==> config.mk <==
export PLATFORM = ihp-sg13g2
export DESIGN_NAME = mvu_wrc_arbiter_flat
export DESIGN_NICKNAME = d
export VERILOG_FILES = /design/src/rtl/mvu_pkg.sv /design/src/rtl/mvu_wrc_arbiter_if.sv /design/src/rtl/mvu_wrc_arbiter_rr_pick.sv /design/src/rtl/mvu_wrc_arbiter.sv /design/src/flat_wrapper.sv
export SDC_FILE = /design/constraint.sdc
export NUM_CORES = 1
export LEC_CHECK = 0
export BUFFER_PORTS_ARGS = -buffer_cell sg13g2_buf_2
export CAP_MARGIN = 20
export CORE_AREA = 20 20 240 243
export CTS_BUF_LIST = sg13g2_buf_4
export DETAILED_ROUTE_END_ITERATION = 8
export DIE_AREA = 0 0 260 263
export GPL_ROUTABILITY_DRIVEN = 0
export PLACE_DENSITY_LB_ADDON = 0.1
export SYNTH_ARGS = -nofsm -noshare
export SYNTH_HDL_FRONTEND = slang
export SYNTH_SLANG_ARGS = --single-unit
export TNS_END_PERCENT = 20
==> constraint.sdc <==
create_clock -name clk -period 1.4 [get_ports clk]
set_input_delay 0.14 -clock clk [delete_from_list [all_inputs] [get_ports clk]]
set_output_delay 0.14 -clock clk [all_outputs]
set_load 0.01 [all_outputs]
==> src/rtl/mvu_pkg.sv <==
// Shared MVU accelerator constants and types: memory geometry, write-arbiter FSM states,
// and a small helper that sizes index and counter vectors.
package mvu_pkg;

    localparam int NMVU    = 8;
    localparam int BDBANKA = 15;
    localparam int BDBANKW = 64;

    typedef enum logic [1:0] {
        IDLE,
        BURST,
        DRAIN
    } wrc_arb_state_t;

    // Width needed to hold 0..n-1; never collapses to zero bits.
    function automatic int idx_width(int n);
        return (n > 1) ? $clog2(n) : 1;
    endfunction

endpackage

==> src/rtl/mvu_wrc_arbiter_if.sv <==
// Bundle of transposer write requests and MVU data-memory write-port signals.
// master = transposer/MVU side, slave = arbiter.
interface mvu_wrc_arbiter_if
    import mvu_pkg::*;
#(
    parameter int NREQ   = NMVU,
    parameter int ADDR_W = BDBANKA,
    parameter int DATA_W = BDBANKW
);

    logic [NREQ-1:0]        req_valid;
    logic [NREQ-1:0]        req_last;
    logic [NREQ*ADDR_W-1:0] req_addr;
    logic [NREQ*DATA_W-1:0] req_word;
    logic [NREQ-1:0]        req_ready;
    logic [NREQ-1:0]        wrc_en;
    logic [ADDR_W-1:0]      wrc_addr;
    logic [DATA_W-1:0]      wrc_word;
    logic [NREQ-1:0]        wrc_grnt;

    modport master (
        output req_valid, req_last, req_addr, req_word, wrc_grnt,
        input  req_ready, wrc_en, wrc_addr, wrc_word
    );

    modport slave (
        input  req_valid, req_last, req_addr, req_word, wrc_grnt,
        output req_ready, wrc_en, wrc_addr, wrc_word
    );

endinterface

==> src/rtl/mvu_wrc_arbiter_rr_pick.sv <==
// Combinational round-robin picker: first set bit of req at or after ptr, wrapping cyclically.
// Shared with the MVU read-port arbiter.
module rr_pick
    import mvu_pkg::*;
#(
    parameter int NREQ  = NMVU,
    parameter int IDX_W = idx_width(NREQ)
) (
    input  logic [NREQ-1:0]  req,
    input  logic [IDX_W-1:0] ptr,
    output logic [IDX_W-1:0] idx,
    output logic             found
);

    always_comb begin
        idx   = '0;
        found = 1'b0;
        for (int unsigned k = 0; k < NREQ; k++) begin
            if (!found && req[(32'(ptr) + k) % NREQ]) begin
                found = 1'b1;
                idx   = IDX_W'((32'(ptr) + k) % NREQ);
            end
        end
    end

endmodule

==> src/rtl/mvu_wrc_arbiter.sv <==
// Round-robin arbiter serialising transposer write bursts onto the shared MVU wrc port.
// Optional MVU_WRC_ARB_STATS_EN adds per-requester beat and stall counters.
module mvu_wrc_arbiter
    import mvu_pkg::*;
#(
    parameter int NREQ      = NMVU,
    parameter int ADDR_W    = BDBANKA,
    parameter int DATA_W    = BDBANKW,
    parameter int MAX_BURST = 16
) (
    input  logic                clk,
    input  logic                rst,
    mvu_wrc_arbiter_if.slave    bus,
    output logic                busy
`ifdef MVU_WRC_ARB_STATS_EN
    ,
    output logic [NREQ*32-1:0]  stat_beats,
    output logic [31:0]         stat_stall
`endif
);

    localparam int IDX_W = idx_width(NREQ);
    localparam int CNT_W = idx_width(MAX_BURST);

    wrc_arb_state_t    state, state_nxt;
    logic [IDX_W-1:0]  owner, owner_nxt;
    logic [IDX_W-1:0]  rr_ptr, rr_ptr_nxt;
    logic [CNT_W-1:0]  beat_cnt, beat_cnt_nxt;

    logic              out_valid;
    logic [IDX_W-1:0]  out_idx;
    logic [ADDR_W-1:0] out_addr;
    logic [DATA_W-1:0] out_word;

    logic [IDX_W-1:0]  pick_idx;
    logic              pick_found;
    logic              out_accept;
    logic              beat_take;
    logic              burst_end;

    rr_pick #(
        .NREQ  (NREQ),
        .IDX_W (IDX_W)
    ) u_pick (
        .req   (bus.req_valid),
        .ptr   (rr_ptr),
        .idx   (pick_idx),
        .found (pick_found)
    );

    // A grant-low stall frees no slot, so ready drops combinationally with wrc_grnt.
    assign out_accept = out_valid & bus.wrc_grnt[out_idx];
    assign beat_take  = (state == BURST) & bus.req_valid[owner] & (~out_valid | out_accept);
    assign burst_end  = beat_take & (bus.req_last[owner] | (beat_cnt == CNT_W'(MAX_BURST - 1)));

    always_ff @(posedge clk) begin
        if (rst) begin
            state    <= IDLE;
            owner    <= '0;
            rr_ptr   <= '0;
            beat_cnt <= '0;
        end else begin
            state    <= state_nxt;
            owner    <= owner_nxt;
            rr_ptr   <= rr_ptr_nxt;
            beat_cnt <= beat_cnt_nxt;
        end
    end

    always_comb begin
        state_nxt    = state;
        owner_nxt    = owner;
        rr_ptr_nxt   = rr_ptr;
        beat_cnt_nxt = beat_cnt;
        case (state)
            IDLE: begin
                if (pick_found) begin
                    state_nxt    = BURST;
                    owner_nxt    = pick_idx;
                    beat_cnt_nxt = '0;
                end
            end
            BURST: begin
                if (beat_take) begin
                    beat_cnt_nxt = beat_cnt + 1'b1;
                end
                if (burst_end) begin
                    state_nxt  = DRAIN;
                    rr_ptr_nxt = (owner == IDX_W'(NREQ - 1)) ? '0 : owner + 1'b1;
                end
            end
            DRAIN: begin
                if (out_accept) begin
                    state_nxt = IDLE;
                end
            end
            default: state_nxt = IDLE;
        endcase
    end

    always_ff @(posedge clk) begin
        if (rst) begin
            out_valid <= 1'b0;
            out_idx   <= '0;
            out_addr  <= '0;
            out_word  <= '0;
        end else if (beat_take) begin
            out_valid <= 1'b1;
            out_idx   <= owner;
            out_addr  <= bus.req_addr[owner*ADDR_W +: ADDR_W];
            out_word  <= bus.req_word[owner*DATA_W +: DATA_W];
        end else if (out_accept) begin
            out_valid <= 1'b0;
        end
    end

    assign bus.req_ready = beat_take ? (NREQ'(1) << owner) : '0;
    assign bus.wrc_en    = out_valid ? (NREQ'(1) << out_idx) : '0;
    assign bus.wrc_addr  = out_addr;
    assign bus.wrc_word  = out_word;
    assign busy          = (state != IDLE) | out_valid;

`ifdef MVU_WRC_ARB_STATS_EN
    always_ff @(posedge clk) begin
        if (rst) begin
            stat_beats <= '0;
            stat_stall <= '0;
        end else begin
            if (out_accept) begin
                stat_beats[out_idx*32 +: 32] <= stat_beats[out_idx*32 +: 32] + 32'd1;
            end
            if (out_valid && !out_accept) begin
                stat_stall <= stat_stall + 32'd1;
            end
        end
    end
`endif

    // Requesters must keep a beat presented until it is taken.
    for (genvar i = 0; i < NREQ; i++) begin : g_hold
        a_hold_valid: assert property (@(posedge clk)
            (!rst && bus.req_valid[i] && !bus.req_ready[i]) |=> bus.req_valid[i]);
    end

endmodule

==> src/flat_wrapper.sv <==
// flat-port wrapper written by rule: the top's interface ports become plain ports
module mvu_wrc_arbiter_flat import mvu_pkg::*;
#(
    parameter int NREQ      = NMVU,
    parameter int ADDR_W    = BDBANKA,
    parameter int DATA_W    = BDBANKW,
    parameter int MAX_BURST = 16
)
  (clk, rst, busy, bus_req_valid, bus_req_last, bus_req_addr, bus_req_word, bus_wrc_grnt, bus_req_ready, bus_wrc_en, bus_wrc_addr, bus_wrc_word);
  mvu_wrc_arbiter_if #(.NREQ(NREQ), .ADDR_W(ADDR_W), .DATA_W(DATA_W)) bus_i ();
  input  logic clk;
  input  logic rst;
  output logic busy;
  input wire logic [$bits(bus_i.req_valid)-1:0] bus_req_valid;
  input wire logic [$bits(bus_i.req_last)-1:0] bus_req_last;
  input wire logic [$bits(bus_i.req_addr)-1:0] bus_req_addr;
  input wire logic [$bits(bus_i.req_word)-1:0] bus_req_word;
  input wire logic [$bits(bus_i.wrc_grnt)-1:0] bus_wrc_grnt;
  output wire logic [$bits(bus_i.req_ready)-1:0] bus_req_ready;
  output wire logic [$bits(bus_i.wrc_en)-1:0] bus_wrc_en;
  output wire logic [$bits(bus_i.wrc_addr)-1:0] bus_wrc_addr;
  output wire logic [$bits(bus_i.wrc_word)-1:0] bus_wrc_word;
  assign bus_i.req_valid = bus_req_valid;
  assign bus_i.req_last = bus_req_last;
  assign bus_i.req_addr = bus_req_addr;
  assign bus_i.req_word = bus_req_word;
  assign bus_i.wrc_grnt = bus_wrc_grnt;
  assign bus_req_ready = bus_i.req_ready;
  assign bus_wrc_en = bus_i.wrc_en;
  assign bus_wrc_addr = bus_i.wrc_addr;
  assign bus_wrc_word = bus_i.wrc_word;
  mvu_wrc_arbiter #(.NREQ(NREQ), .ADDR_W(ADDR_W), .DATA_W(DATA_W), .MAX_BURST(MAX_BURST)) u_core (.clk(clk), .rst(rst), .bus(bus_i), .busy(busy));
endmodule
### Word-level counts from Yosys, hierarchy flattened

Cells that the tools add are included.

* flip-flop bits (word level): 95
* input port bits: 658
* output and inout port bits: 96
* word-level logic and storage cells: 120

* $add $sub $neg: 9
* multipliers: 1
* magnitude comparators: 10
* eq/ne operators: 8
* shift-type cells: 4
* mux-type cells: 50
* bitwise operators: 8
* reductions and logical operators: 22

Operators by type and width (count)
* $shiftx 512x10->64: 1
* $shiftx 120x8->15: 1
* $lt 3x4->1 const B: 10
* $bmux 1 s3: 11
* $mux 3: 9
* $mux 1: 21
* $mux 8: 2
* $shl 1x3->8 const A: 2
* $add 3x3->3 const B: 4
* $mux 4: 2
* $ne 2x1->1 const B: 4
* $pmux 4 s2: 1
* $logic_and 1x1->1: 7
* $logic_not 1->1: 7
* $mul 3x4->7 const B: 1
* $add 3x1->3 const B: 2
* $add 3x2->3 const B: 2
* $mux 2: 3
* $pmux 2 s3: 1
* $reduce_and 3->1: 2
* $reduce_bool 2->1: 3
* $add 4x1->4 const B: 1
* $and 1x1->1: 4
* $eq 4x4->1 const B: 1
* 7 further kinds: 10

### Logic depth before layout (Yosys ltp)

Gate-level depths: netlist of the first run.

* depth after elaboration: 26
* mapped depth: 11
* gate-level depth less buffers: 7

### Cells and area by module

Synthesis of the first run repeated with hierarchy kept, for this count alone.

* cell total of the unflattened synthesis: 883
* area, all modules: 17423.4 um^2

Modules (own cells, without submodules)
* mvu_wrc_arbiter: instances 1, cells an instance 777, area an instance 15993.8 um^2, sequential area each 4653.9 um^2
* rr_pick: instances 1, cells an instance 106, area an instance 1429.6 um^2, sequential area each 0.0 um^2

### Least setup slack after synthesis of the first run

No wires, ideal clock.

* kind: register to register
* start: reg u_core.rr_ptr[2]
* end: reg u_core.beat_cnt[2]
* setup time: 138 ps
* data arrival time: 1336 ps
* required time: 1262 ps
* path slack: -74 ps
* stages on the path, launching flop included: 11
* buffers on the path: 3
* clock period less this slack: 1474 ps
* cell sequence: dfrbpq_1 -> buf_16 -> buf_16 -> mux2_1 -> and2_1 -> a221oi_1 -> nand4_1 -> o21ai_1 -> buf_4 -> nand2_2 -> a221oi_1

* word-level cells in the longest chain between the ends: 26
* elaborated cells between the ends (all ways): 47
* those cells by class: 7 x add/sub; 1 x eq/ne; 24 x mux; 15 x reduce/logical

Ends and longest elaborated chain
* from (decl): line mvu_wrc_arbiter.sv:27 `logic [IDX_W-1:0] rr_ptr, rr_ptr_nxt;`
* from (signal assigned): line mvu_wrc_arbiter.sv:65 `rr_ptr <= rr_ptr_nxt;`
* branches (longest 23 deep; another with $add 3x1->3)
* $mux 1 (*): line mvu_wrc_arbiter_rr_pick.sv:19 `if (!found && req[(32'(ptr) + k) % NREQ]) begin`
* $ne 2x1->1 (no source line) (*)
* $reduce_and 3->1 (no source line) (*)
* to (signal assigned): line mvu_wrc_arbiter.sv:66 `beat_cnt <= beat_cnt_nxt;`
* to (decl): line mvu_wrc_arbiter.sv:28 `logic [CNT_W-1:0] beat_cnt, beat_cnt_nxt;`

Mark *: on every way between the ends. The select of a mux whose other input is x is not followed.
A chain may end at the register's enable or synchronous reset.

### Worst setup path after layout of the first run

* start: reg u_core.owner[0]
* end: out bus_req_ready[2]

* word-level cells in the longest chain between the ends: 5
* elaborated cells between the ends (all ways): 6
* those cells by class: 1 x shift; 3 x mux; 2 x bitwise

Ends and longest elaborated chain
* from (decl): line mvu_wrc_arbiter.sv:26 `logic [IDX_W-1:0] owner, owner_nxt;`
* from (signal assigned): line mvu_wrc_arbiter.sv:64 `owner <= owner_nxt;`
* $bmux 1 s3: line mvu_wrc_arbiter.sv:53 `assign beat_take = (state == BURST) & bus.req_valid[owner] & (~out_valid | out_accept);`
* $mux 1 (not written as such): line mvu_wrc_arbiter.sv:53
* $and 1x1->1 (2 in a row): line mvu_wrc_arbiter.sv:53
* $mux 8 (*): line mvu_wrc_arbiter.sv:117 `assign bus.req_ready = beat_take ? (NREQ'(1) << owner) : '0;`
* to (decl): line flat_wrapper.sv:19 `output wire logic [$bits(bus_i.req_ready)-1:0] bus_req_ready;`

Every way passes the cells marked *; elsewhere a longest branch is shown, timed or not. The select of a mux whose other input is x is not followed.

==> results of run 1 <==
logic make-up after synthesis:
family | Yosys count
other | 1
buffers and inverters | 120
flip-flops | 95
AO/OA/AOI/OAI | 62
multiplexers | 272
XOR/XNOR | 2
AND/OR/NAND/NOR | 368
metrics by stage:
stage               cells  utilization [%]  total power (uW)  setup TNS, ps
floorplan            1014                -             10600           -492
global placement     1928             56.3             13900          -8800
detailed placement   1930             56.4             13900         -11610
CTS                  1975             58.0             15400          -2950
global route         1987             59.7             16600         -12050
finish               1987             59.7             15900          -4740
worst max-delay path: stages (launching register included):
cell,delay (ps)
dfrbpq_2,220
buf_4,90
mux4_1,200
nor2_1,40
or2_1,130
buf_2,80
nor2_2,100
buf_8,110
and3_1,120
buf_2,100
sequential cells by signal, summed over array words and instances, names as in the netlist:
name,cells
u_core.out_idx,3
u_core.bus.wrc_word,64
u_core.rr_ptr,3
u_core.beat_cnt,4
u_core.bus.wrc_addr,15
u_core.owner,3
u_core.out_valid,1
u_core.state,2
what timing repair did:
item                       CTS  global route
setup endpoints to repair  102           100
gates resized for setup     74            98
pin swaps                   40            32
gates cloned                 0             0
setup buffers               13            14
final timing paths:
| check | start | end |
|---|---|---|
| min reg2reg | u_core.bus.wrc_word[35] | u_core.bus.wrc_word[35] |
| max | u_core.owner[0] | bus_req_ready[2] |
| max reg2reg | u_core.rr_ptr[1] | u_core.owner[2] |
| min | rst | u_core.owner[0] |
metal layers:
metal	share of wire, %	up-vias	GRT usage, %
Metal5	0.36	-	0.170
Metal4	2.6	12	0.389
Metal3	47	259	23.5
Metal2	50	5333	32.1
Metal1	-	5807	-
power by group:
part | internal, uW | switching (uW)
Clock | 478 | 671
Sequential | 4550 | 257
Combinational | 5910 | 3980
Total | 10900 | 4910
layout make-up:
class	instances	area (um^2)
Clock buffer	17	247
Clock inverter	15	81.6
Fill cell	2592	19400
Inverter	17	102
Multi-Input combinational cell	704	12600
Sequential cell	95	4660
Tie cell	95	689
Timing Repair Buffer	1044	10400
cell usage in the layout, fill, tap and decap left out, types with 8 or more instances in the layout:
| master | Yosys | final |
|---|---|---|
| nand2b_1 | 10 | 10 |
| nor2_2 | 0 | 36 |
| nand3_1 | 9 | 9 |
| tiehi | 1 | 95 |
| a21oi_1 | 27 | 24 |
| nor3_1 | 91 | 47 |
| nor3_2 | 0 | 44 |
| nand2_1 | 17 | 16 |
| o21ai_1 | 11 | 11 |
| buf_1 | 66 | 159 |
| mux2_1 | 100 | 97 |
| buf_8 | 3 | 53 |
| nor2_1 | 189 | 153 |
| a22oi_1 | 10 | 10 |
| buf_16 | 2 | 10 |
| dfrbpq_1 | 95 | 90 |
| nand4_1 | 8 | 8 |
| buf_2 | 31 | 807 |
| inv_1 | 16 | 29 |
| a221oi_1 | 11 | 11 |
| buf_4 | 1 | 32 |
| and2_1 | 8 | 8 |
| nor2b_1 | 14 | 14 |
| mux4_1 | 172 | 172 |
==> flow_metrics.py, run 1 <==
metrics = {
    "outcome": {
        "outcome": "finished, violations left",
        "violations": "max-fanout violations, negative setup slack",
    },
    "global_routing": {
        "grt_max_degree": 17,
        "grt.total_usage_pct": 13.8,
        "grt_pass1_wl_um": 103000,
        "antenna_found_initial": 0,
        "grt-ovfl-total": 0,
        "grt_pass1_vias": 12289,
    },
    "logic_synthesis": {
        "synth.distinct_cells": 34,
        "ys.flop_type": "dfrbpq_1",
        "yosysMostFrequentCell": "nor2_1",
        "syn_area_mm2": 0.0178,
        "yosysWarnings": 1,
        "synth.top_cell.area_share_pct": 36.9,
        "yosysTopAreaCell": "mux4_1",
        "synth_common_cells": "nor2_1, mux4_1, mux2_1, dfrbpq_1, nor3_1",
        "seq_area_frac_synth_pct": 26.2,
        "synth_xor_area_share_pct": 0.163,
        "syn_area_per_cell_um2": 19.3,
        "synthSimpleGateAreaFrac_pct": 17.0,
        "syn_inst": 920,
        "synth-compound-area-share_pct": 3.66,
        "ys_ff_latch": 95,
        "netlist_top_cells_area": "mux4_1, dfrbpq_1, mux2_1, nor2_1, nor3_1",
        "synth_comb_area_leader": "multiplexers",
        "synth_mux_area_share_pct": 47.1,
    },
    "floorplan": {
        "initial_utilization_pct": 36.9,
        "rows": 58,
        "chipWidth_um": 260,
        "core_mm2": 0.0482,
        "die_h_um": 263,
        "ios": 754,
        "tap-cell-count": 0,
        "die_area_mm2": 0.0684,
    },
    "sta": {
        "clock_skew_ps": 13.2,
        "finalCriticalPeriod_ps": 1620,
        "rsz0062_at_grt": "true",
        "fin_ws_ps": -219,
        "setup_violations": 86,
        "drv_fanout": 1,
        "worstMarginPinSlew_ps": 241,
        "fin_crit_sh_pct": 116,
        "slew_headroom_pct": 90.4,
        "hold_viol": 0,
        "whs_ps": 169,
        "slew_viol_final": 0,
        "fmax_mhz": 618,
    },
    "clock_tree": {
        "cts_tree": "built",
        "cts_max_path_buffers": 2,
        "clockRootBuffer": "buf_4",
        "cts.sink_count": 95,
        "clk_pin_slew_ps": 50,
        "cts_htree_levels": 4,
        "numCtsBuffers": 17,
        "clkLatencyLatePin_ps": 300,
        "cts_hold_buf": 0,
    },
    "drt": {
        "via_per_inst": 5.74,
        "ant_nets": 0,
        "wl_metal4_um": 1940,
        "metal3_length_um": 35500,
        "drtPass1Iterations": 5,
        "drt_wl_total_um": 75300,
        "wl_per_cell_um": 37.9,
        "wl_metal2_um": 37600,
        "drt-initial-drc-count": 653,
        "num_vias": 11411,
        "drcViolationCount": 0,
    },
    "pwr": {
        "p_leak_uw": 1.43,
        "ir_drop_mv": 7.19,
        "p_per_area_mw_per_mm2": 551,
    },
    "setup_path": {
        "worstPathMaxFanout": 4,
        "crit_type": "reg2out",
        "worst_setup_path_start_kind": "flip-flop",
        "setup.reg_to_reg.worst_slack_ps": -130,
        "worst-r2r-cell-count": 9,
        "required_ps": 1260,
        "cp-end-kind": "output port",
        "arrival_ps": 1480,
    },
    "finish": {
        "syn2layout_area_growth_pct": 61.8,
        "nets": 2632,
        "layout-drive-gt1-share_pct": 50.4,
        "design_area_mm2": 0.0288,
        "diodes": 0,
    },
    "placement": {
        "dp_hpwl_um": 66700,
        "numPortBuffers": 753,
        "place_area_mm2": 0.0272,
        "place_worst_setup_slack_ps": -331,
    },
    "run": {
        "cap_violations": 0,
    },
    "hold_path": {
        "worst_hold_path_type": "in2reg",
        "hold_depth": 4,
    },
}
(Power assumes the default switching activity.)
==> inputs of run 2 (changes only) <==
--- a/config.mk
+++ b/config.mk
@@ -7,5 +7,5 @@
 export LEC_CHECK = 0
 export BUFFER_PORTS_ARGS = -buffer_cell sg13g2_buf_2
-export CAP_MARGIN = 20
+export CAP_MARGIN = 0
 export CORE_AREA = 20 20 240 243
 export CTS_BUF_LIST = sg13g2_buf_4
==> constraint.sdc (replaced) <==
create_clock -name clk -period 1.4 [get_ports clk]
set_input_delay 0.07 -clock clk [delete_from_list [all_inputs] [get_ports clk]]
set_output_delay 0.07 -clock clk [all_outputs]
set_load 0.01 [all_outputs]
==> run 2 against run 1 <==
Against the previous run: the flow still finishes with violations (max-fanout violations, negative setup slack); design area down 1.5%; sequential share of layout area up 0.25 points; die area unchanged; largest cell class unchanged; critical path depth up 5; clock skew about the same; total power down 2.1%; via count up 0.29%; critical endpoint is now u_core.out_idx[2]; setup slack better by 69 ps; sequential cell count unchanged; sequential power about the same; count of clock-buffer cells in the layout unchanged.
==> flow_metrics.py, run 2 (same netlist as run 1, synthesis figures left out) <==
metrics = {
    "clock_tree": {
        "cts_htree_levels": 4,
        "clkLatencyLatePin_ps": 310,
        "cts_max_path_buffers": 2,
        "cts.sink_count": 95,
        "clockRootBuffer": "buf_4",
        "numCtsBuffers": 17,
        "cts_tree": "built",
        "clk_pin_slew_ps": 60,
    },
    "outcome": {
        "outcome": "finished, violations left",
        "violations": "max-fanout violations, negative setup slack",
    },
    "placement": {
        "place_area_mm2": 0.0269,
        "numPortBuffers": 753,
        "place_worst_setup_slack_ps": -156,
        "dpl.cell_count": 1921,
        "dp_hpwl_um": 65700,
    },
    "sta": {
        "drv_fanout": 1,
        "worstMarginPinSlew_ps": 240,
        "hold_viol": 0,
        "setup_violations": 81,
        "slew_headroom_pct": 90.4,
        "fin_tns_setup_ps": -6450,
        "fin_crit_sh_pct": 111,
        "fmax_mhz": 645,
        "finalCriticalPeriod_ps": 1550,
        "rsz0062_at_grt": "true",
        "slew_viol_final": 0,
        "clock_skew_ps": 12.7,
        "fin_ws_ps": -150,
    },
    "run": {
        "cap_violations": 0,
    },
    "global_routing": {
        "grt.total_usage_pct": 13.9,
        "grt_max_degree": 17,
        "grt-ovfl-total": 0,
        "antenna_found_initial": 0,
        "grt_pass1_wl_um": 104000,
        "grt_pass1_vias": 12377,
    },
    "pwr": {
        "power_frac_comb_pct": 61.7,
        "p_sw_share_pct": 31.1,
        "pwr-share-seq_pct": 30.9,
        "switchingPower_uw": 4830,
        "ir_drop_mv": 20.2,
        "p_clk_share_pct": 7.4,
        "p_int_uw": 10700,
        "p_leak_uw": 1.44,
        "p_per_area_mw_per_mm2": 548,
    },
    "drt": {
        "drtPass1Iterations": 5,
        "wl_metal2_um": 37800,
        "drcViolationCount": 0,
        "via_per_inst": 5.76,
        "num_vias": 11444,
        "drt-initial-drc-count": 564,
        "wl_per_cell_um": 37.6,
        "ant_nets": 0,
        "drt_wl_total_um": 74700,
        "metal3_length_um": 35200,
        "wl_metal4_um": 1380,
    },
    "finish": {
        "ff_latch_area_mm2": 0.00466,
        "final_cell_count_no_fill": 1988,
        "largest_reg_flops": 64,
        "n_fill_cell": 2674,
        "final_core_util_pct": 58.8,
        "final_cell_mix": "buf_2, nor2_1, mux4_1, buf_1, mux2_1",
        "multi_input_area_mm2": 0.0124,
        "syn2layout_area_growth_pct": 59.3,
        "layout_commonest_cell": "buf_2",
        "nets": 2633,
        "diodes": 0,
        "layout-drive-gt1-share_pct": 48.7,
        "design_area_mm2": 0.0283,
    },
    "setup_path": {
        "arrival_ps": 1750,
        "path_buf_inv": 8,
        "crit_top_cell": "buf_1",
        "worst_path_largest_cell_delay_ps": 250,
        "crit_family": "buffers and inverters",
        "crit_type": "reg2reg",
        "cp-end-kind": "flip-flop",
        "worst_setup_path_start_kind": "flip-flop",
        "setup.reg_to_reg.worst_slack_ps": -150,
        "required_ps": 1600,
        "regToRegStartpoint": "u_core.out_idx[0]",
        "worstSetupStartpoint": "u_core.out_idx[0]",
        "worstPathMaxFanout": 3,
        "path_cells": "mux4_1 > mux2_1 > nor2_2 > buf_2 > nor3_2 > buf_1 > buf_1 > buf_1 > buf_1 > buf_1 > buf_1 > buf_2 > a21oi_2 > nor2_1",
        "cpMaxStageDelayCell": "mux4_1",
    },
    "floorplan": {
        "chipWidth_um": 260,
        "die_h_um": 263,
        "tap-cell-count": 0,
        "initial_utilization_pct": 36.9,
        "rows": 58,
        "core_mm2": 0.0482,
        "ios": 754,
        "die_area_mm2": 0.0684,
    },
    "hold_path": {
        "worst_hold_path_type": "in2reg",
        "min-delay-start": "bus_req_valid[3]",
    },
}
-- run 2: metal layers --
metal	up-vias	global-route usage [%]	part of all wire (%)
Metal5	-	0.236	0.51
Metal2	5398	32.4	51
Metal1	5823	-	-
Metal3	205	23.6	47
Metal4	18	0.134	1.9
-- run 2: repair_timing --
item,CTS,global route
setup endpoints to repair,100,102
setup buffers,26,9
endpoints found under the hold margin,5,0
hold buffers,1,0
pin swaps,17,13
gates resized for setup,66,65
-- run 2: layout make-up --
type / count / area share, %
Multi-Input combinational cell: 704 / 43.9
Timing Repair Buffer: 1045 / 35.7
Sequential cell: 95 / 16.5
Tie cell: 95 / 2.43
Clock buffer: 17 / 0.871
Inverter: 17 / 0.397
Clock inverter: 15 / 0.288
-- run 2: path summary, 6_finish.rpt --
kind / depth (start not counted) / endpoint
max: 14 / u_core.out_idx[2]
min: 5 / u_core.owner[2]
max reg2reg: 14 / u_core.out_idx[2]
min reg2reg: 2 / u_core.bus.wrc_word[53]
-- run 2: metrics by stage --
step	total power [uW]	hold slack [ps]
after floorplan	10600	245
after global placement	13700	262
after detailed placement	13700	270
after CTS	15200	182
after global routing	16300	173
final	15500	193
-- run 2: worst register-to-register path: stages, from the launching register on --
cell and delay [ps]:
dfrbpq_2 220, mux4_1 250, mux2_1 150, nor2_2 110, buf_2 110, nor3_2 50
buf_1 80, buf_1 60, buf_1 60, buf_1 60, buf_1 60, buf_1 60
buf_2 70, a21oi_2 60, nor2_1 40
-- run 2: power by group through the flow --
stage / Combinational (uW) / Sequential, uW / Clock [uW]
after floorplan: 5680 / 4900 / 0
after global placement: 8850 / 4830 / 0
after detailed placement: 8860 / 4850 / 0
after global routing: 10100 / 4860 / 1310
after CTS: 9230 / 4800 / 1190
final: 9580 / 4800 / 1150
==> inputs of run 3 (changes only) <==
--- a/config.mk
+++ b/config.mk
@@ -14,4 +14,5 @@
 export GPL_ROUTABILITY_DRIVEN = 0
 export PLACE_DENSITY_LB_ADDON = 0.1
+export RECOVER_POWER = 50
 export SYNTH_ARGS = -nofsm -noshare
 export SYNTH_HDL_FRONTEND = slang
==> constraint.sdc (replaced) <==
create_clock -name clk -period 1.4 [get_ports clk]
set_input_delay 0.07 -clock clk [delete_from_list [all_inputs] [get_ports clk]]
set_output_delay 0.07 -clock clk [all_outputs]
set_load 0.005 [all_outputs]
==> run 3 against run 2 <==
Against the previous run: the flow still finishes with violations (max-fanout violations, negative setup slack); clock power is essentially flat; highest routed layer unchanged; critical path depth shrank 1; hold slack lost 67 ps; clock skew shrank 0.61 ps; cell count shrank 0.45%; sequential power is essentially flat; setup slack lost 17 ps; fmax shrank 1.1%; critical path type unchanged; count of clock-buffer cells in the layout is the same; sequential cell count is the same; combinational power is essentially flat.
==> flow_metrics.py, run 3 (same netlist as run 1, synthesis figures left out) <==
metrics = {
    "sta": {
        "finalCriticalPeriod_ps": 1570,
        "fmax_mhz": 638,
        "worstMarginPinSlew_ps": 245,
        "rsz0062_at_grt": "true",
        "fin_ws_ps": -168,
        "fin_crit_sh_pct": 112,
        "slew_headroom_pct": 90.2,
        "clock_skew_ps": 12.1,
        "drv_fanout": 1,
        "setup_violations": 64,
        "slew_viol_final": 0,
        "hold_viol": 0,
    },
    "pwr": {
        "p_clk_share_pct": 7.4,
        "power_frac_comb_pct": 61.7,
        "p_sw_share_pct": 30.5,
        "p_int_uw": 10800,
        "p_leak_uw": 1.45,
        "ir_drop_mv": 7.22,
        "switchingPower_uw": 4740,
        "p_per_area_mw_per_mm2": 548,
        "pwr-share-seq_pct": 30.9,
    },
    "finish": {
        "final_cell_mix": "buf_2, buf_1, mux4_1, nor2_1, mux2_1",
        "layout_commonest_cell": "buf_2",
        "final_cell_count_no_fill": 1979,
        "syn2layout_area_growth_pct": 59.6,
        "n_fill_cell": 2662,
        "nets": 2624,
        "diodes": 0,
        "layout-drive-gt1-share_pct": 46.8,
        "largest_reg_flops": 64,
        "design_area_mm2": 0.0284,
    },
    "floorplan": {
        "ios": 754,
        "rows": 58,
        "core_mm2": 0.0482,
        "die_h_um": 263,
        "tap-cell-count": 0,
        "initial_utilization_pct": 36.9,
        "chipWidth_um": 260,
        "die_area_mm2": 0.0684,
    },
    "placement": {
        "dpl.cell_count": 1917,
        "place_area_mm2": 0.0269,
        "dp_hpwl_um": 66100,
        "place_worst_setup_slack_ps": -163,
        "numPortBuffers": 753,
    },
    "setup_path": {
        "worstPathMaxFanout": 3,
        "cp-end-kind": "flip-flop",
        "required_ps": 1580,
        "worst_setup_path_start_kind": "flip-flop",
        "arrival_ps": 1740,
        "crit_type": "reg2reg",
    },
    "hold_path": {
        "worst_hold_path_type": "in2reg",
    },
    "drt": {
        "wl_per_cell_um": 38.0,
        "drt-initial-drc-count": 568,
        "num_vias": 11492,
        "drt_wl_total_um": 75200,
        "ant_nets": 0,
        "drtPass1Iterations": 4,
        "via_per_inst": 5.81,
        "drcViolationCount": 0,
    },
    "outcome": {
        "violations": "max-fanout violations, negative setup slack",
        "outcome": "finished, violations left",
    },
    "clock_tree": {
        "clk_pin_slew_ps": 60,
        "cts_max_path_buffers": 2,
        "cts.sink_count": 95,
        "clockRootBuffer": "buf_4",
        "clkLatencyLatePin_ps": 310,
        "cts_htree_levels": 4,
        "numCtsBuffers": 17,
        "cts_hold_buf": 0,
        "cts_tree": "built",
    },
    "global_routing": {
        "antenna_found_initial": 0,
        "grt.total_usage_pct": 13.7,
        "grt_max_degree": 17,
        "grt_pass1_wl_um": 102000,
        "grt-ovfl-total": 0,
        "grt_pass1_vias": 12111,
    },
    "run": {
        "cap_violations": 0,
    },
}
==> run 3: what timing repair did <==
action	CTS	global route
setup buffers	18	16
resized for setup	58	99
endpoints found under the hold margin	0	0
endpoints found under the setup margin	100	102
pin swaps	14	15
gates cloned	0	0
==> run 3: final timing paths <==
check                                              from                 endpoint  slack [ps]  depth (start not counted)
worst min-delay path                                rst   u_core.bus.wrc_word[6]         130                          3
worst max register to register        u_core.out_idx[0]        u_core.out_idx[2]        -170                         13
worst max-delay path                  u_core.out_idx[0]        u_core.out_idx[2]        -170                         13
worst min register to register  u_core.bus.wrc_word[42]  u_core.bus.wrc_word[42]         310                          2
==> run 3: power groups by stage <==
stage	clock, uW	combinational [uW]	sequential, uW
6_report	1160	9590	4800
5_1_grt	1310	10100	4850
4_1_cts	1200	9090	4800
3_5_place_dp	0	8770	4850
3_3_place_gp	0	8740	4830
2_1_floorplan	0	5680	4790
==> run 3: routing by layer <==
metal   wire length, um  up-vias  global-route usage (%)  part of all wire, %
Metal3            35500      247                    23.5                   47
Metal5              360        -                   0.236                 0.48
Metal4             1690       14                   0.319                  2.2
Metal1                -     5795                       -                    -
Metal2            37700     5436                    31.5                   50
==> run 3: per-stage QoR <==
stage          hold WS [ps]  total power [uW]  utilization (%)  setup TNS, ps
2_1_floorplan           233             10500                -           -492
6_report                126             15500             58.9          -3070
3_5_place_dp            303             13600             55.8          -8930
3_3_place_gp            301             13600             55.8          -7230
5_1_grt                 120             16300             58.9         -10790
4_1_cts                 113             15100             57.4          -6710
==> run 3: final cells by class <==
cell class	instances	area (um^2)	area share (%)
clock buffer	17	247	0.870
tie	95	689	2.43
timing repair buffer	1036	10200	36.0
multi-input combinational	704	12400	43.7
sequential	95	4660	16.4
clock inverter	15	81.6	0.288
inverter	17	102	0.358
==> run 3: worst max-delay path, cell delays in order, from the launching register on <==
cell	delay, ps
dfrbpq_2	220
mux4_1	220
mux2_1	130
nor2_2	50
buf_2	80
nor3_2	150
buf_1	120
buf_1	70
buf_2	70
buf_1	70
buf_1	80
buf_1	70
a21oi_1	30
nor2_1	70
